==> src/rtl/collision_scanner_if.sv <==
// Sprite/tile collision scanner bus: scan request, tile table port, results.
// The scanner attaches as slave; the requester and tile table drive master.
interface collision_scanner_if #(
    parameter int IDX_W = 4,
    parameter int X_W   = 10,
    parameter int Y_W   = 9
);
    logic             start;
    logic [X_W-1:0]   x_spr;
    logic [Y_W-1:0]   y_spr;
    logic [IDX_W-1:0] tile_addr;
    logic             tile_rd;
    logic [X_W-1:0]   tile_x;
    logic [Y_W-1:0]   tile_y;
    logic             tile_en;
    logic             busy;
    logic             done;
    logic [3:0]       is_Collision;
    logic             hit_any;
    logic [IDX_W-1:0] hit_idx;

    modport master (
        output start, x_spr, y_spr, tile_x, tile_y, tile_en,
        input  tile_addr, tile_rd, busy, done,
        input  is_Collision, hit_any, hit_idx
    );

    modport slave (
        input  start, x_spr, y_spr, tile_x, tile_y, tile_en,
        output tile_addr, tile_rd, busy, done,
        output is_Collision, hit_any, hit_idx
    );
endinterface

==> src/rtl/collision_scanner.sv <==
// Walks a tile table once per start and ORs per-side sprite contact flags.
// Flags: bit0 down, bit1 up, bit2 right, bit3 left; hit_idx = first hit tile.
module collision_scanner #(
    parameter int N_TILES = 16,
    parameter int IDX_W   = 4,
    parameter int X_W     = 10,
    parameter int Y_W     = 9,
    parameter int SPR_W   = 47,
    parameter int SPR_H   = 41,
    parameter int TILE_W  = 25,
    parameter int TILE_H  = 24,
    parameter int TOL     = 3
) (
    input logic                clk,
    input logic                rst,
    collision_scanner_if.slave bus
);
    localparam int XE = X_W + 2;
    localparam int YE = Y_W + 2;
    localparam logic [IDX_W-1:0] LAST = IDX_W'(N_TILES - 1);

    typedef enum logic [1:0] {
        IDLE,
        SCAN,
        DRAIN
    } state_t;

    state_t state;

    logic [X_W-1:0]   x_q;
    logic [Y_W-1:0]   y_q;
    logic             rd_d;
    logic [IDX_W-1:0] addr_d;
    logic [3:0]       acc;
    logic             seen;
    logic [IDX_W-1:0] idx_acc;
    logic             clr;
    logic [3:0]       fl;

    assign clr = (state == IDLE) && bus.start;

    function automatic logic near_x(logic [XE-1:0] a, logic [XE-1:0] b);
        return (a <= b + XE'(TOL)) && (b <= a + XE'(TOL));
    endfunction

    function automatic logic near_y(logic [YE-1:0] a, logic [YE-1:0] b);
        return (a <= b + YE'(TOL)) && (b <= a + YE'(TOL));
    endfunction

    // Per-entry contact flags for the returned tile, widened so sums never wrap.
    always_comb begin
        logic [XE-1:0] xs, tx, cx, xr, txr;
        logic [YE-1:0] ys, ty, yb, tyb;
        logic          hx, vy;
        xs  = XE'(x_q);
        tx  = XE'(bus.tile_x);
        cx  = xs + XE'(SPR_W / 2);
        xr  = xs + XE'(SPR_W);
        txr = tx + XE'(TILE_W);
        ys  = YE'(y_q);
        ty  = YE'(bus.tile_y);
        yb  = ys + YE'(SPR_H);
        tyb = ty + YE'(TILE_H);
        hx  = (tx < cx) && (cx < txr);
        vy  = (ys < tyb) && (yb > ty);
        fl  = 4'b0000;
        if (rd_d && bus.tile_en) begin
            fl[0] = hx && near_y(yb, ty);
            fl[1] = hx && near_y(ys, tyb);
            fl[2] = vy && near_x(xr, tx);
            fl[3] = vy && near_x(xs, txr);
        end
    end

    // Read-return alignment and accumulation of flags across the scan.
    always_ff @(posedge clk) begin
        if (rst) begin
            rd_d    <= 1'b0;
            addr_d  <= '0;
            acc     <= 4'b0000;
            seen    <= 1'b0;
            idx_acc <= '0;
        end else begin
            rd_d   <= bus.tile_rd;
            addr_d <= bus.tile_addr;
            if (clr) begin
                acc     <= 4'b0000;
                seen    <= 1'b0;
                idx_acc <= '0;
            end else if (|fl) begin
                acc <= acc | fl;
                if (!seen) begin
                    seen    <= 1'b1;
                    idx_acc <= addr_d;
                end
            end
        end
    end

    // Scan sequencer with registered handshake and result outputs.
    always_ff @(posedge clk) begin
        if (rst) begin
            state            <= IDLE;
            x_q              <= '0;
            y_q              <= '0;
            bus.tile_addr    <= '0;
            bus.tile_rd      <= 1'b0;
            bus.busy         <= 1'b0;
            bus.done         <= 1'b0;
            bus.is_Collision <= 4'b0000;
            bus.hit_any      <= 1'b0;
            bus.hit_idx      <= '0;
        end else begin
            bus.done <= 1'b0;
            unique case (state)
                IDLE: begin
                    if (bus.start) begin
                        x_q           <= bus.x_spr;
                        y_q           <= bus.y_spr;
                        bus.tile_addr <= '0;
                        bus.tile_rd   <= 1'b1;
                        bus.busy      <= 1'b1;
                        state         <= SCAN;
                    end
                end
                SCAN: begin
                    if (bus.tile_addr == LAST) begin
                        bus.tile_rd <= 1'b0;
                        state       <= DRAIN;
                    end else begin
                        bus.tile_addr <= bus.tile_addr + 1'b1;
                    end
                end
                DRAIN: begin
                    if (!rd_d) begin
                        bus.is_Collision <= acc;
                        bus.hit_any      <= |acc;
                        bus.hit_idx      <= idx_acc;
                        bus.done         <= 1'b1;
                        bus.busy         <= 1'b0;
                        bus.tile_addr    <= '0;
                        state            <= IDLE;
                    end
                end
                default: state <= IDLE;
            endcase
        end
    end
endmodule
==> src/flat_wrapper.sv <==
// flat-port wrapper written by rule: the top's interface ports become plain ports
module collision_scanner_flat 
#(
    parameter int N_TILES = 16,
    parameter int IDX_W   = 4,
    parameter int X_W     = 10,
    parameter int Y_W     = 9,
    parameter int SPR_W   = 47,
    parameter int SPR_H   = 41,
    parameter int TILE_W  = 25,
    parameter int TILE_H  = 24,
    parameter int TOL     = 3
)
  (clk, rst, bus_start, bus_x_spr, bus_y_spr, bus_tile_x, bus_tile_y, bus_tile_en, bus_tile_addr, bus_tile_rd, bus_busy, bus_done, bus_is_Collision, bus_hit_any, bus_hit_idx);
  collision_scanner_if #(.IDX_W(IDX_W), .X_W(X_W), .Y_W(Y_W)) bus_i ();
  input logic clk;
  input logic rst;
  input wire logic [$bits(bus_i.start)-1:0] bus_start;
  input wire logic [$bits(bus_i.x_spr)-1:0] bus_x_spr;
  input wire logic [$bits(bus_i.y_spr)-1:0] bus_y_spr;
  input wire logic [$bits(bus_i.tile_x)-1:0] bus_tile_x;
  input wire logic [$bits(bus_i.tile_y)-1:0] bus_tile_y;
  input wire logic [$bits(bus_i.tile_en)-1:0] bus_tile_en;
  output wire logic [$bits(bus_i.tile_addr)-1:0] bus_tile_addr;
  output wire logic [$bits(bus_i.tile_rd)-1:0] bus_tile_rd;
  output wire logic [$bits(bus_i.busy)-1:0] bus_busy;
  output wire logic [$bits(bus_i.done)-1:0] bus_done;
  output wire logic [$bits(bus_i.is_Collision)-1:0] bus_is_Collision;
  output wire logic [$bits(bus_i.hit_any)-1:0] bus_hit_any;
  output wire logic [$bits(bus_i.hit_idx)-1:0] bus_hit_idx;
  assign bus_i.start = bus_start;
  assign bus_i.x_spr = bus_x_spr;
  assign bus_i.y_spr = bus_y_spr;
  assign bus_i.tile_x = bus_tile_x;
  assign bus_i.tile_y = bus_tile_y;
  assign bus_i.tile_en = bus_tile_en;
  assign bus_tile_addr = bus_i.tile_addr;
  assign bus_tile_rd = bus_i.tile_rd;
  assign bus_busy = bus_i.busy;
  assign bus_done = bus_i.done;
  assign bus_is_Collision = bus_i.is_Collision;
  assign bus_hit_any = bus_i.hit_any;
  assign bus_hit_idx = bus_i.hit_idx;
  collision_scanner #(.N_TILES(N_TILES), .IDX_W(IDX_W), .X_W(X_W), .Y_W(Y_W), .SPR_W(SPR_W), .SPR_H(SPR_H), .TILE_W(TILE_W), .TILE_H(TILE_H), .TOL(TOL)) u_core (.clk(clk), .rst(rst), .bus(bus_i));
endmodule
==> config.mk <==
export PLATFORM = asap7
export DESIGN_NAME = collision_scanner_flat
export DESIGN_NICKNAME = d
export VERILOG_FILES = /design/src/rtl/collision_scanner_if.sv /design/src/rtl/collision_scanner.sv /design/src/flat_wrapper.sv
export SDC_FILE = /design/constraint.sdc
export NUM_CORES = 1
export LEC_CHECK = 0
export BUFFER_PORTS_ARGS = -buffer_cell BUFx4_ASAP7_75t_R
export CAP_MARGIN = 10
export CORE_MARGIN = 0.75
export CORE_UTILIZATION = 47
export CORNER = TC
export CTS_BUF_LIST = BUFx16f_ASAP7_75t_R
export CTS_CLUSTER_DIAMETER = 30
export DETAILED_ROUTE_END_ITERATION = 16
export GPL_TIMING_DRIVEN = 0
export PLACE_DENSITY = 0.8
export SLEW_MARGIN = 20
export SYNTH_ARGS = -nofsm -noshare
export SYNTH_HDL_FRONTEND = slang
export SYNTH_SLANG_ARGS = --single-unit
==> constraint.sdc <==
# times in ps, capacitances in fF
create_clock -name clk -period 420 [get_ports clk]
set_input_delay 21 -clock clk [delete_from_list [all_inputs] [get_ports clk]]
set_output_delay 21 -clock clk [all_outputs]
set_load 2 [all_outputs]
==> asap7_excerpts/config.mk <==
# Some lines of asap7/config.mk
# A value set with ?= is a default, which the design's own settings replace.
export DONT_USE_CELLS          = *x1p*_ASAP7* *xp*_ASAP7*
export DONT_USE_CELLS          += SDF* ICG*
export IO_PLACER_H             ?= M4
export IO_PLACER_V             ?= M5
export MIN_ROUTING_LAYER       ?= M2
export MIN_CLK_ROUTING_LAYER   ?= M4
export MAX_ROUTING_LAYER       ?= M7
==> asap7_excerpts/tech.lef <==
# Some lines of asap7/lef/asap7_tech_1x_201209.lef
LAYER M2
  TYPE ROUTING ;
  DIRECTION HORIZONTAL ;
  WIDTH 0.018 ;
  PITCH 0.045 0.036 ;
END M2
LAYER M3
  TYPE ROUTING ;
  DIRECTION VERTICAL ;
  PITCH 0.036 ;
  WIDTH 0.018 ;
END M3
LAYER M4
  TYPE ROUTING ;
  DIRECTION HORIZONTAL ;
  PITCH 0.048 ;
  WIDTH 0.024 ;
END M4
LAYER M5
  TYPE ROUTING ;
  DIRECTION VERTICAL ;
  PITCH 0.048 ;
  WIDTH 0.024 ;
END M5
LAYER M6
  TYPE ROUTING ;
  DIRECTION HORIZONTAL ;
  PITCH 0.064 ;
  WIDTH 0.032 ;
END M6
LAYER M7
  TYPE ROUTING ;
  DIRECTION VERTICAL ;
  PITCH 0.064 ;
  WIDTH 0.032 ;
  TYPE ROUTING ;
  DIRECTION VERTICAL ;
END M7
# Some lines of asap7/lef/asap7sc7p5t_28_R_1x_220121a.lef
SITE asap7sc7p5t
  CLASS CORE ;
  SIZE 0.054 BY 0.270 ;
END asap7sc7p5t
==> asap7_excerpts/setRC.tcl <==
# Some lines of asap7/setRC.tcl
# kohm/um and fF/um, for estimates until the routed wires are extracted.
set_layer_rc -layer M2 -resistance 4.62311E-02 -capacitance 1.84542E-01
set_layer_rc -layer M3 -resistance 3.63251E-02 -capacitance 1.53955E-01
set_layer_rc -layer M4 -resistance 2.03083E-02 -capacitance 1.89434E-01
set_layer_rc -layer M5 -resistance 1.93005E-02 -capacitance 1.71593E-01
set_layer_rc -layer M6 -resistance 1.18619E-02 -capacitance 1.76146E-01
set_layer_rc -layer M7 -resistance 1.25311E-02 -capacitance 1.47030E-01
set_wire_rc -signal -resistance 3.23151E-02 -capacitance 1.73323E-01
set_wire_rc -clock -resistance 5.13971E-02 -capacitance 1.44549E-01
==> asap7_excerpts/cells.lib <==
/* Parts of the Liberty data used for synthesis and timing (excerpt, values as in the source). It
   holds, for a selection of cell families, the type with the most total area after synthesis (run
   1). Some cells of the worst setup path after layout (run 1) are included. Delay tables are given
   for some arcs of that path. Where several tables fit an arc's edges, the slowest sets its delay;
   tables that set no delay on this path are left out. Further tables are examples, with their first
   few index points only. Units and nominal conditions, the same in each file, are given once.
   Everything else is left out. */
/* asap7/lib/NLDM/asap7sc7p5t_AO_RVT_TT_nldm_211120.lib.gz */
library (asap7sc7p5t_AO_RVT_TT_nldm_211120) {
  delay_model : table_lookup;
  capacitive_load_unit (1,ff);
  leakage_power_unit : "1pW";
  time_unit : "1ps";
  voltage_unit : "1V";
  nom_temperature : 25;
  nom_voltage : 0.7;
  operating_conditions (PVT_0P7V_25C) {
    process : 1;
    temperature : 25;
    voltage : 0.7;
  }
  cell (AO21x1_ASAP7_75t_R) {
    area : 0.08748;
    leakage_power () {
      value : 121.333;
    }
    pin (Y) {
      direction : output;
      function : "(A1 * A2) + (B)";
    }
    pin (A1) {
      direction : input;
      capacitance : 0.556025;
    }
    pin (A2) {
      direction : input;
      capacitance : 0.57002;
    }
    pin (B) {
      direction : input;
      capacitance : 0.570737;
    }
  }
}
/* asap7/lib/NLDM/asap7sc7p5t_INVBUF_RVT_TT_nldm_220122.lib.gz */
library (asap7sc7p5t_INVBUF_RVT_TT_nldm_211120) {
  lu_table_template (delay_template_7x7_x1) {
    variable_1 : input_net_transition;
    variable_2 : total_output_net_capacitance;
  }
  cell (BUFx6f_ASAP7_75t_R) {
    area : 0.1458;
    pin (Y) {
      direction : output;
      function : "A";
      timing () {
        related_pin : "A";
        timing_sense : positive_unate;
        timing_type : combinational;
        cell_rise (delay_template_7x7_x1) {
          index_1 ("5, 10, 20, 40, 80, 160, 320");
          index_2 ("2.88, 5.76, 11.52, 23.04, 46.08, 92.16, 184.32");
          values ( \
            "14.6889, 17.1104, 21.3629, 29.3102, 44.8283, 75.684, 137.297", \
            "16.4199, 18.8364, 23.095, 31.0416, 46.5694, 77.4367, 139.047", \
            "19.7255, 22.1322, 26.3731, 34.3126, 49.7557, 80.5637, 142.182", \
            "24.7103, 27.1907, 31.4782, 39.4574, 54.9336, 85.8037, 147.427", \
            "31.5073, 34.1041, 38.4662, 46.4557, 61.9693, 92.7839, 154.335", \
            "40.4254, 43.3018, 47.886, 55.9021, 71.342, 102.21, 164.215", \
            "51.7087, 55.0676, 60.1395, 68.4044, 83.7605, 114.497, 176.085" \
          );
        }
      }
    }
    pin (A) {
      direction : input;
      capacitance : 1.20287;
    }
  }
}
/* asap7/lib/NLDM/asap7sc7p5t_OA_RVT_TT_nldm_211120.lib.gz */
library (asap7sc7p5t_OA_RVT_TT_nldm_211120) {
  lu_table_template (delay_template_7x7_x1) {
    variable_1 : input_net_transition;
    variable_2 : total_output_net_capacitance;
  }
  cell (OA211x2_ASAP7_75t_R) {
    area : 0.11664;
    pin (Y) {
      direction : output;
      function : "(A1 * B * C) + (A2 * B * C)";
      timing () {
        related_pin : "B";
        timing_sense : positive_unate;
        timing_type : combinational;
        when : "(A1 * A2 * C)";
        cell_fall (delay_template_7x7_x1) {
          index_1 ("5, 10, 20, 40, 80, 160, 320");
          index_2 ("1.44, 2.88, 5.76, 11.52, 23.04, 46.08, 92.16");
          values ( \
            "35.09, 39.0991, 45.5272, 56.2338, 75.6081, 113.393, 188.486", \
            "36.8354, 40.8781, 47.2683, 57.9714, 77.4708, 115.231, 190.341", \
            "40.1358, 44.159, 50.5925, 61.3056, 80.8182, 118.601, 193.693", \
            "47.7278, 51.6978, 58.1822, 68.9126, 88.4301, 126.244, 201.343", \
            "61.6576, 65.7377, 72.195, 82.9658, 102.491, 140.269, 215.308", \
            "82.877, 87.5061, 94.5731, 105.796, 125.486, 163.275, 238.28", \
            "113.474, 118.779, 126.622, 138.773, 158.961, 196.839, 271.905" \
          );
        }
      }
    }
    pin (A1) {
      direction : input;
      capacitance : 0.488092;
    }
    pin (A2) {
      direction : input;
      capacitance : 0.516908;
    }
    pin (B) {
      direction : input;
      capacitance : 0.393812;
    }
    pin (C) {
      direction : input;
      capacitance : 0.404454;
    }
  }
}
/* asap7/lib/NLDM/asap7sc7p5t_SEQ_RVT_TT_nldm_220123.lib */
library (asap7sc7p5t_SEQ_RVT_TT_nldm_220123) {
  power_lut_template (passive_power_template_7x1) {
    variable_1 : input_transition_time;
  }
  cell (DFFHQNx1_ASAP7_75t_R) {
    area : 0.2916;
    leakage_power () {
      value : 229.737;
    }
    pin (QN) {
      direction : output;
      function : "IQN";
    }
    pin (CLK) {
      direction : input;
      capacitance : 0.474736;
      internal_power () {
        when : "(!D * !QN)";
        fall_power (passive_power_template_7x1) {
          index_1 ("5, 10, 20");
          values ( \
            "0.573837, 0.570405, 0.564506" \
          );
        }
      }
    }
    pin (D) {
      direction : input;
      capacitance : 0.558822;
    }
    ff (IQN,IQNN) {
      clocked_on : "CLK";
      next_state : "!D";
    }
  }
}
/* asap7/lib/NLDM/asap7sc7p5t_SIMPLE_RVT_TT_nldm_211120.lib.gz */
library (asap7sc7p5t_SIMPLE_RVT_TT_nldm_211120) {
  cell (XNOR2x2_ASAP7_75t_R) {
    area : 0.16038;
    leakage_power () {
      value : 236.537;
    }
    pin (Y) {
      direction : output;
      function : "(A * B) + (!A * !B)";
    }
    pin (A) {
      direction : input;
      capacitance : 0.972655;
    }
    pin (B) {
      direction : input;
      capacitance : 0.940348;
    }
  }
}
Yosys cells after proc, flatten, opt, wreduce, memory -nomap -nowiden
Cells that the tools add are included.

$lt $le $gt $ge: 12. Equal/unequal tests: 7. Reductions and logical operators: 27. $add $sub $neg: 14. Muxes and demuxes: 15. Bitwise operators: 4.

Operators by type and width (count): $add 12x2->12 const B (2); $le 10x12->1 (2); $le 12x12->1 (2); $add 10x2->11 const B (2); $add 10x5->11 const B (2); $add 11x2->11 const B (2); $le 11x11->1 (2); $le 9x11->1 (2); $add 9x2->10 const B (2); $mux 4 (4); $logic_and 1x1->1 (12); $lt 10x12->1 (1); $lt 12x12->1 (1); $pmux 4 s3 (1); $add 10x6->11 const B (1); $gt 11x9->1 (1); $lt 9x11->1 (1); $add 9x5->10 const B (1); $add 9x6->10 const B (1); $reduce_and 3->1 (3); $reduce_or 4->1 (2); $mux 2 (3); $ne 2x2->1 const B (3); $pmux 2 s3 (1); other kinds (15) (25).

Word-level logic and storage cells: 94. Input port bits: 42. Output and inout port bits: 16. Flip-flop bits (word level): 51.

Depth between registers and ports, before layout
Gate-level depths: netlist (run 1).

Depth after elaboration: 8. Gate-level depth with buffers: 13. Gate-level depth less buffers: 11.

Least setup slack after synthesis (run 1)
Ideal clock, no wire load.

Path type: register to register. Start: register u_core.x_q[2]. End: register u_core.idx_acc[1]. Required time: 398.5 ps. Data arrival time: 404.4 ps. Path buffers: 1. Setup slack: -5.9 ps. Cell stages (with the launch flop): 13. Setup time: 21.5 ps. Period minus slack after synthesis: 425.9 ps. Cell sequence: DFFHQNx1 BUFx6f AND4x2 XNOR2x2 XNOR2x1 OR4x1 OR4x1 OA211x2 OA21x2 AO21x1 AO211x2 AND3x1 AOI211x1.

Longest elaborated chain between the ends: 8. Elaborated cells between the ends (all ways): 20. Those cells by class: add/sub: 4; order compare: 6; mux: 1; reduce/logical: 9.

Ends and longest elaborated chain: start: declaration (line collision_scanner.sv:30) `logic [X_W-1:0] x_q;`; start signal: assignment (line collision_scanner.sv:118) `x_q <= bus.x_spr;`; $add 10x6->11 (line collision_scanner.sv:58) `xr = xs + XE'(SPR_W);`; $add 12x2->12 (line collision_scanner.sv:43) `return (a <= b + XE'(TOL)) && (b <= a + XE'(TOL));`; $le 10x12->1 (line collision_scanner.sv:43); $logic_and 1x1->1 (line collision_scanner.sv:43); $logic_and 1x1->1 (line collision_scanner.sv:70) `fl[2] = vy && near_x(xr, tx);`; $mux 4 * (line collision_scanner.sv:67) `if (rd_d && bus.tile_en) begin`; $reduce_or 4->1 * (line collision_scanner.sv:90) `end else if (|fl) begin`; $reduce_and 2->1 (no line) *; end signal: assignment (line collision_scanner.sv:94) `idx_acc <= addr_d;`; end: declaration (line collision_scanner.sv:36) `logic [IDX_W-1:0] idx_acc;`.

Every way passes the cells marked *; elsewhere a longest branch is shown, timed or not. A chain may end at the register's enable or synchronous reset.

Worst setup path in the final report (run 1)
Start: register u_core.x_q[2]. End: register u_core.idx_acc[3].

The elaborated chain is that of the path after synthesis.

Cells and area after synthesis (run 1), for the excerpt's cell types
Cells by type: DFFHQNx1 (count 51, area 14.872 um^2); XNOR2x2 (count 82, area 13.151 um^2); AO21x1 (count 65, area 5.686 um^2); OA211x2 (count 34, area 3.966 um^2); BUFx6f (count 5, area 0.729 um^2); types not in the excerpt (42) (count 711, area 71.967 um^2); total (count 948, area 110.371 um^2).

Slew, load and delay along the final worst setup path (run 1)
With extracted wires. A load is pins plus wire; the timer also models wire resistance, so a delay can differ from the table's value at that load.

Path type: register to register. Clock arrival at the launching flip-flop: 41.4 ps.

Arcs: DFFHQNx1 (timing arc CLK -> QN, edge in and out rise -> rise, input wire delay 0.0 ps, slew at the input 12.9 ps, fanout 1, load 1.56 fF, arc delay 55.0 ps); BUFx6f (timing arc A -> Y, edge in and out rise -> rise, input wire delay 0.2 ps, slew at the input 25.9 ps, fanout 7, load 5.71 fF, arc delay 23.3 ps); AND4x2 (timing arc A -> Y, edge in and out rise -> rise, input wire delay 0.3 ps, slew at the input 13.3 ps, fanout 5, load 5.09 fF, arc delay 44.8 ps); XNOR2x2 (timing arc A -> Y, edge in and out rise -> fall, input wire delay 1.0 ps, slew at the input 34.8 ps, fanout 2, load 2.91 fF, arc delay 45.4 ps); XNOR2x1 (timing arc B -> Y, edge in and out fall -> fall, input wire delay 0.6 ps, slew at the input 17.5 ps, fanout 1, load 0.84 fF, arc delay 22.2 ps); OR4x1 (timing arc B -> Y, edge in and out fall -> fall, input wire delay 0.1 ps, slew at the input 13.8 ps, fanout 2, load 1.55 fF, arc delay 40.7 ps); OR4x1 (timing arc A -> Y, edge in and out fall -> fall, input wire delay 0.2 ps, slew at the input 20.2 ps, fanout 1, load 0.57 fF, arc delay 34.1 ps); OA211x2 (timing arc B -> Y, edge in and out fall -> fall, input wire delay 0.1 ps, slew at the input 12.7 ps, fanout 1, load 1.36 fF, arc delay 37.4 ps); OA21x2 (timing arc A1 -> Y, edge in and out fall -> fall, input wire delay 0.3 ps, slew at the input 15.1 ps, fanout 2, load 1.68 fF, arc delay 26.9 ps); AO21x1 (timing arc A2 -> Y, edge in and out fall -> fall, input wire delay 0.3 ps, slew at the input 12.3 ps, fanout 1, load 1.20 fF, arc delay 23.0 ps); AO211x2 (timing arc C -> Y, edge in and out fall -> fall, input wire delay 0.1 ps, slew at the input 13.6 ps, fanout 6, load 5.65 fF, arc delay 33.7 ps); AND3x1 (timing arc C -> Y, edge in and out fall -> fall, input wire delay 0.5 ps, slew at the input 25.6 ps, fanout 1, load 0.99 fF, arc delay 23.0 ps); AOI211x1 (timing arc B -> Y, edge in and out fall -> rise, input wire delay 0.1 ps, slew at the input 11.2 ps, fanout 1, load 0.61 fF, arc delay 13.8 ps).

Data arrival time: 468.5 ps. Required time: 448.2 ps. Setup slack: -20.4 ps.

==> metrics.txt, run 1 <==
# TYPE chip_impl_metric gauge
chip_impl_metric{name="seq_area_frac_synth",unit=""} 0.135
chip_impl_info{name="dominantRegCellSynth",value="DFFHQNx1_ASAP7_75t_R"} 1
chip_impl_metric{name="core_footprint",unit="sq um"} 231
chip_impl_info{name="critical_path.cell_chain",value="BUFx6f > AND4x2 > XNOR2x2 > XNOR2x1 > OR4x1 > OR4x1 > OA211x2 > OA21x2 > AO21x1 > AO211x2 > AND3x1 > AOI211x1"} 1
chip_impl_metric{name="final_min_period_over_clock_period",unit=""} 1.05
chip_impl_metric{name="route.detailed.drc",unit=""} 0
chip_impl_metric{name="rel_slew_slack",unit=""} 0.741
chip_impl_info{name="layout.cells.most_common_list",value="82 x XNOR2x2_ASAP7_75t_R, 73 x INVx1_ASAP7_75t_R, 64 x AO21x1_ASAP7_75t_R"} 1
chip_impl_metric{name="fp.dieArea",unit="sq um"} 283
chip_impl_metric{name="antenna_left",unit=""} 0
chip_impl_metric{name="fp.dieH",unit="um"} 16.8
chip_impl_metric{name="fin_ws",unit="ps"} -20.4
chip_impl_metric{name="power.density_cell_area",unit="mW/mm^2"} 4870
chip_impl_info{name="path_common_cell",value="OR4x1_ASAP7_75t_R"} 1
chip_impl_metric{name="synth.net_count",unit=""} 990
chip_impl_info{name="crit_path_top_delay_cell",value="DFFHQNx1_ASAP7_75t_R"} 1
chip_impl_info{name="crit_path_end_kind",value="flop"} 1
chip_impl_metric{name="track_usage",unit=""} 0.105
chip_impl_metric{name="viasPerCell",unit=""} 8.14
chip_impl_metric{name="num_antenna_cells",unit=""} 0
chip_impl_metric{name="maximum_clock_frequency",unit="MHz"} 2270
chip_impl_metric{name="fp.dieW",unit="um"} 16.8
chip_impl_metric{name="routedWlPerCell",unit="um"} 2.21
chip_impl_metric{name="worstPathArrival",unit="ps"} 469
chip_impl_metric{name="num_rows",unit=""} 56
chip_impl_metric{name="via_count_of_the_first_global_routing_pass",unit=""} 8069
chip_impl_info{name="tritoncts",value="done"} 1
chip_impl_metric{name="netlist_instances",unit=""} 948
chip_impl_metric{name="cp_max_fo",unit=""} 7
chip_impl_metric{name="number_of_clock_buffers_inserted_by_tritoncts",unit=""} 5
chip_impl_metric{name="fin_nets",unit=""} 1071
chip_impl_info{name="start_kind",value="flop"} 1
chip_impl_metric{name="number_of_placed_cells_counting_well_taps",unit=""} 1107
chip_impl_metric{name="cts_buffer_depth",unit=""} 2
chip_impl_info{name="hold_path_class",value="input port to flop"} 1
chip_impl_metric{name="syn-mean-instance-area",unit="sq um"} 0.116
chip_impl_info{name="leading_cell_type_in_the_layout_fill_and_taps_excluded",value="XNOR2x2_ASAP7_75t_R"} 1
chip_impl_info{name="run_status",value="complete, but fails checks"} 1
chip_impl_metric{name="measured_slew_at_the_worst_slew_check_pin",unit="ps"} 82.9
chip_impl_metric{name="required",unit="ps"} 448
chip_impl_metric{name="syn_to_final_growth",unit="%"} 12.3
chip_impl_metric{name="setup-tns-final",unit="ps"} -85.6
chip_impl_info{name="critical_path_class",value="flop to flop"} 1
chip_impl_metric{name="detailed_placement_wirelength_estimate",unit="um"} 2000
chip_impl_metric{name="largest_net_degree_at_the_start_of_global_routing",unit=""} 19
chip_impl_metric{name="power.leakage",unit="nW"} 113
chip_impl_metric{name="layout.cell_area.non_filler",unit="sq um"} 124
chip_impl_metric{name="port-buffer-count",unit=""} 47
chip_impl_metric{name="finalSetupViolations",unit=""} 5
chip_impl_metric{name="number_of_iterations_in_the_first_detailed_routing_pass",unit=""} 4
chip_impl_metric{name="yosysUniqueCellTypes",unit=""} 47
chip_impl_metric{name="final_global_route_overflow_total",unit=""} 0
chip_impl_metric{name="clk_transition_reported_paths",unit="ps"} 13
chip_impl_metric{name="tritoncts_num_sinks",unit=""} 51
chip_impl_info{name="violated_checks",value="setup timing"} 1
chip_impl_metric{name="ios",unit=""} 58
chip_impl_metric{name="final.setup_skew",unit="ps"} 4.63
chip_impl_metric{name="dr.first_iter.drc_count",unit=""} 229
chip_impl_metric{name="cts_hold_buffers",unit=""} 0
chip_impl_info{name="grt_setup_unrepaired",value="yes"} 1
chip_impl_metric{name="yosysWarningCount",unit=""} 1
chip_impl_metric{name="layout.cells.non_filler",unit=""} 1142
chip_impl_metric{name="critical_path.n_buffers_inverters",unit=""} 1
chip_impl_metric{name="route.vias.total",unit=""} 9301
chip_impl_metric{name="clock_latency_at_the_later_pin_of_the_worst_skew_pair",unit="ps"} 43
chip_impl_metric{name="global_route_wire_length_before_repair",unit="um"} 3940
chip_impl_metric{name="postPlaceCellArea",unit="sq um"} 118
chip_impl_metric{name="htree_levels",unit=""} 2
chip_impl_metric{name="layout-drive-gt1-share",unit=""} 0.477
chip_impl_info{name="timing.critical_path.max_delay_family",value="simple AND/OR/NAND/NOR gates"} 1
chip_impl_metric{name="synthesis.area",unit="sq um"} 110
chip_impl_metric{name="period_minus_slack",unit="ps"} 440
chip_impl_metric{name="cap_violations",unit=""} 0
chip_impl_metric{name="final-hold-violation-count",unit=""} 0
chip_impl_metric{name="synth_register_bits",unit=""} 51
chip_impl_metric{name="initial_core_util",unit=""} 0.478
chip_impl_metric{name="cp_slowest_stage_delay",unit="ps"} 55
chip_impl_metric{name="drt_wl_total",unit="um"} 2530
chip_impl_metric{name="finalMaxSlewViolations",unit=""} 0
chip_impl_metric{name="gp_routability_congestion",unit=""} 0.616
chip_impl_info{name="cts.root.buffer_cell",value="BUFx16f_ASAP7_75t_R"} 1
chip_impl_metric{name="ys_async_sr_fraction",unit=""} 0
chip_impl_metric{name="irDropWorstVdd",unit="mV"} 3.39
[layer usage]
layer | wire length [um] | global-route usage
M3 | 1340 | 0.233
M6 | 0 | 0
M7 | 0 | 0
M5 | 53 | 0.0185
M4 | 190 | 0.00945
M2 | 943 | 0.243
[per-stage QoR]
step | worst slack (ps) | utilization | power (mW) | hold WS (ps)
floorplan | 0.410 | - | 0.395 | 30.1
global placement | -37.1 | 0.513 | 0.430 | 54.5
detailed placement | -40.1 | 0.513 | 0.432 | 54.8
CTS | -19.6 | 0.535 | 0.601 | 7.90
global route | -35.3 | 0.536 | 0.619 | 6.90
finish | -20.4 | 0.536 | 0.604 | 9.26
[layout make-up]
type	instances	area [sq um]
Fill cell	1209	107
Multi-Input combinational cell	737	85.7
Sequential cell	51	14.9
Timing Repair Buffer	75	7.39
Buffer	83	6.98
Inverter	76	3.37
Tap cell	112	3.27
Clock buffer	6	1.92
Clock inverter	2	0.467
[final timing paths]
path                            depth (start not counted)  slack [ps]                from                 to
worst max-delay path                                   12         -20       u_core.x_q[2]  u_core.idx_acc[3]
worst min-delay path                                    2           9        bus_x_spr[0]      u_core.x_q[0]
worst min register to register                          1          57  u_core.bus.tile_rd        u_core.rd_d
worst max register to register                         12         -20       u_core.x_q[2]  u_core.idx_acc[3]
[cells in the mapped netlist (all sizes together), types with 6 or more instances]
master	instances	area, sq um
AOI22	6	0.875
INV	76	3.34
XOR2	12	1.92
OA31	8	1.75
OA211	34	3.97
AO32	11	1.28
AO21	68	5.99
BUF	84	6.69
OR2	31	2.71
OA22	8	1.17
XNOR2	85	13.7
DFFHQN	51	14.9
AND2	47	4.11
MAJ	21	2.76
NAND3	6	0.962
AND5	6	0.700
OR3	48	4.20
AND3	43	3.88
NOR2	30	2.62
OR4	18	1.84
AO22	33	4.33
AOI211	10	1.75
OA21	51	5.21
AO221	14	2.04
AO211	6	1.40
NAND2	56	4.96
OAI21	17	1.98
AND4	21	2.16
AOI21	18	2.10
[worst register-to-register path, stage delays in order, from the launching register on]
cell and delay, ps:
DFFHQNx1_ASAP7_75t_R 55, BUFx6f_ASAP7_75t_R 24, AND4x2_ASAP7_75t_R 45, XNOR2x2_ASAP7_75t_R 46, XNOR2x1_ASAP7_75t_R 23, OR4x1_ASAP7_75t_R 41, OR4x1_ASAP7_75t_R 34, OA211x2_ASAP7_75t_R 38
OA21x2_ASAP7_75t_R 27, AO21x1_ASAP7_75t_R 23, AO211x2_ASAP7_75t_R 34, AND3x1_ASAP7_75t_R 24, AOI211x1_ASAP7_75t_R 14
[cell families after synthesis]
family | count (synthesis) | synth area share
simple gates | 313 | 0.263
compound gates | 306 | 0.345
buf+inv | 160 | 0.0909
xor+xnor | 97 | 0.141
flops | 51 | 0.135
fa+ha+maj | 21 | 0.0250
[state kept, by name, summed over array words and instances, names as in the netlist]
register	count
u_core.x_q	10
u_core.y_q	9
u_core.acc	4
u_core.addr_d	4
u_core.bus.hit_idx	4
u_core.bus.is_Collision	4
u_core.bus.tile_addr	4
u_core.idx_acc	4
u_core.state	2
u_core.bus.busy	1
u_core.bus.done	1
u_core.bus.hit_any	1
u_core.bus.tile_rd	1
u_core.rd_d	1
u_core.seen	1
[where the power goes]
group | total (mW) | switching [mW] | internal [mW]
logic | 0.284 | 0.137 | 0.147
clock network | 0.164 | 0.0615 | 0.103
registers | 0.155 | 0.00391 | 0.151
total | 0.604 | 0.202 | 0.401
[what timing repair did]
item                       4_1_cts  5_1_grt
pin swaps                       22       12
setup endpoints to repair        5        5
setup buffers                   24        4
resized for setup               18        0
hold endpoints to repair         0        0
(Power assumes the default switching activity.)
==> run 2: changes to the inputs <==
--- a/config.mk
+++ b/config.mk
@@ -10,11 +10,10 @@
 export CORE_MARGIN = 0.75
 export CORE_UTILIZATION = 47
 export CORNER = TC
-export CTS_BUF_LIST = BUFx16f_ASAP7_75t_R
 export CTS_CLUSTER_DIAMETER = 30
 export DETAILED_ROUTE_END_ITERATION = 16
 export GPL_TIMING_DRIVEN = 0
-export PLACE_DENSITY = 0.8
+export PLACE_DENSITY = 0.69
 export SLEW_MARGIN = 20
 export SYNTH_ARGS = -nofsm -noshare
 export SYNTH_HDL_FRONTEND = slang
==> metrics.txt, run 2 (synthesis results as in run 1) <==
# TYPE chip_impl_metric gauge
chip_impl_metric{name="irDropWorstVdd",unit="mV"} 1.53
chip_impl_metric{name="largest_register_ffs",unit=""} 10
chip_impl_metric{name="route.vias.total",unit=""} 9118
chip_impl_metric{name="m2_length",unit="um"} 1090
chip_impl_info{name="leading_cell_type_in_the_layout_fill_and_taps_excluded",value="BUFx2_ASAP7_75t_R"} 1
chip_impl_metric{name="detailed_placement_wirelength_estimate",unit="um"} 2070
chip_impl_metric{name="cts_buffer_depth",unit=""} 2
chip_impl_info{name="layout.cells.most_common_list",value="87 x BUFx2_ASAP7_75t_R, 82 x XNOR2x2_ASAP7_75t_R, 74 x INVx1_ASAP7_75t_R"} 1
chip_impl_metric{name="period_minus_slack",unit="ps"} 444
chip_impl_info{name="tritoncts",value="done"} 1
chip_impl_metric{name="fin_ws",unit="ps"} -24.3
chip_impl_metric{name="fin_hold_ws",unit="ps"} 2.10
chip_impl_metric{name="power.leakage",unit="nW"} 109
chip_impl_metric{name="antenna_left",unit=""} 0
chip_impl_metric{name="clk_transition_reported_paths",unit="ps"} 31
chip_impl_info{name="violated_checks",value="setup timing"} 1
chip_impl_metric{name="layout.cell_area.non_filler",unit="sq um"} 123
chip_impl_metric{name="worstPathArrival",unit="ps"} 490
chip_impl_metric{name="viasPerCell",unit=""} 7.89
chip_impl_metric{name="routedWlPerCell",unit="um"} 2.26
chip_impl_metric{name="gp_routability_congestion",unit=""} 0.595
chip_impl_metric{name="cap_violations",unit=""} 0
chip_impl_metric{name="measured_slew_at_the_worst_slew_check_pin",unit="ps"} 86.7
chip_impl_metric{name="routed-wl-m4",unit="um"} 259
chip_impl_metric{name="finalSetupViolations",unit=""} 5
chip_impl_metric{name="fin_total_pwr",unit="mW"} 0.513
chip_impl_metric{name="fp.dieW",unit="um"} 16.8
chip_impl_info{name="crit_path_end_kind",value="flop"} 1
chip_impl_metric{name="via_count_of_the_first_global_routing_pass",unit=""} 7977
chip_impl_metric{name="fp.dieArea",unit="sq um"} 283
chip_impl_metric{name="layout-drive-gt1-share",unit=""} 0.480
chip_impl_metric{name="number_of_iterations_in_the_first_detailed_routing_pass",unit=""} 4
chip_impl_metric{name="core_footprint",unit="sq um"} 231
chip_impl_metric{name="final-hold-violation-count",unit=""} 0
chip_impl_metric{name="dr.first_iter.drc_count",unit=""} 218
chip_impl_metric{name="postPlaceCellArea",unit="sq um"} 118
chip_impl_metric{name="maximum_clock_frequency",unit="MHz"} 2250
chip_impl_info{name="critical_path_class",value="flop to flop"} 1
chip_impl_info{name="run_status",value="complete, but fails checks"} 1
chip_impl_metric{name="track_usage",unit=""} 0.110
chip_impl_metric{name="num_antenna_cells",unit=""} 0
chip_impl_metric{name="htree_levels",unit=""} 2
chip_impl_metric{name="clock_latency_at_the_later_pin_of_the_worst_skew_pair",unit="ps"} 61
chip_impl_metric{name="utilization",unit=""} 0.531
chip_impl_metric{name="power.density_cell_area",unit="mW/mm^2"} 4180
chip_impl_metric{name="initial_core_util",unit=""} 0.478
chip_impl_metric{name="final_global_route_overflow_total",unit=""} 0
chip_impl_metric{name="drt_wl_total",unit="um"} 2610
chip_impl_info{name="start_kind",value="flop"} 1
chip_impl_info{name="registers.top_by_ff_count",value="u_core.x_q"} 1
chip_impl_info{name="grt_setup_unrepaired",value="yes"} 1
chip_impl_metric{name="fp.dieH",unit="um"} 16.8
chip_impl_info{name="cts.root.buffer_cell",value="BUFx4_ASAP7_75t_R"} 1
chip_impl_metric{name="tritoncts_num_sinks",unit=""} 51
chip_impl_metric{name="ios",unit=""} 58
chip_impl_metric{name="required",unit="ps"} 465
chip_impl_metric{name="route.detailed.drc",unit=""} 0
chip_impl_metric{name="final.setup_skew",unit="ps"} 5.43
chip_impl_info{name="hold_path_class",value="input port to flop"} 1
chip_impl_metric{name="largest_net_degree_at_the_start_of_global_routing",unit=""} 18
chip_impl_metric{name="cp_max_fo",unit=""} 7
chip_impl_info{name="critical_path.cell_chain",value="BUFx6f > AND4x2 > OAI21x1 > OA211x2 > OR4x1 > OR4x1 > OA211x2 > OA21x2 > AO21x1 > AO211x2 > AND3x1 > AOI211x1"} 1
chip_impl_metric{name="cp_slowest_stage_delay",unit="ps"} 59
chip_impl_metric{name="port-buffer-count",unit=""} 47
chip_impl_info{name="crit_path_top_delay_cell",value="DFFHQNx1_ASAP7_75t_R"} 1
chip_impl_metric{name="finalMaxSlewViolations",unit=""} 0
chip_impl_metric{name="rel_slew_slack",unit=""} 0.729
chip_impl_info{name="top_regs",value="u_core.x_q (10), u_core.y_q (9)"} 1
chip_impl_metric{name="syn_to_final_growth",unit="%"} 11.2
chip_impl_metric{name="global_route_wire_length_before_repair",unit="um"} 4080
chip_impl_metric{name="fin_nets",unit=""} 1085
chip_impl_metric{name="number_of_clock_buffers_inserted_by_tritoncts",unit=""} 5
chip_impl_metric{name="detailroute.wirelength.m3",unit="um"} 1260
chip_impl_metric{name="num_rows",unit=""} 56
chip_impl_metric{name="final_min_period_over_clock_period",unit=""} 1.06
## run 2: worst paths after layout
kind / startpoint / to / slack (ps) / cells past startpoint
max: u_core.x_q[2] / u_core.idx_acc[1] / -24 / 12
min: bus_x_spr[0] / u_core.x_q[0] / 2 / 3
max reg2reg: u_core.x_q[2] / u_core.idx_acc[1] / -24 / 12
min reg2reg: u_core.bus.hit_any / u_core.bus.hit_any / 58 / 1
## run 2: per-layer routing
metal	vias to the layer above	track usage	share of wire
M3	483	0.220	0.48
M1	3602	-	-
M2	5003	0.282	0.42
M4	30	0.0247	0.099
M7	-	0	0
M5	0	0.00548	0.0046
M6	0	0	0
## run 2: critical path: cells and delay by family (launching register included)
| kind | cells | cell delay [ps] |
|---|---|---|
| compound gates | 7 | 199 |
| buf+inv | 1 | 23 |
| flops | 1 | 59 |
| simple gates | 4 | 144 |
## run 2: final cells by class
type                    count  area [sq um]
flip-flops and latches     51          14.9
clock buffers               5         0.510
plain buffers              84          6.88
multi-input cells         737          85.5
well taps                 112          3.27
fillers                  1256           108
repair buffers             88          8.08
inverters                  76          3.35
clock inverters             3         0.292
## run 2: report_power, final
group / switching, mW / leakage [nW] / internal (mW) / total [mW]
sequential: 0.00391 / 11.3 / 0.149 / 0.153
clock: 0.0511 / 0.955 / 0.0261 / 0.0771
combinational: 0.137 / 97.0 / 0.146 / 0.283
total: 0.192 / 109 / 0.321 / 0.513
## run 2: repair_timing
action | in CTS | in global routing
setup buffers | 19 | 1
hold buffers | 20 | 1
pin swaps | 14 | 0
gates resized for setup | 7 | 0
hold endpoints to repair | 22 | 1
setup endpoints to repair | 5 | 5
## run 2: per-stage QoR
| stage | worst slack [ps] | setup TNS, ps | cells |
|---|---|---|---|
| 6_report | -24.3 | -102 | 1156 |
| 5_1_grt | -36.6 | -165 | 1156 |
| 4_1_cts | -23.2 | -94.9 | 1154 |
| 3_5_place_dp | -30.6 | -135 | 1107 |
| 3_3_place_gp | -28.7 | -130 | 1107 |
| 2_1_floorplan | 0.410 | 0 | 948 |
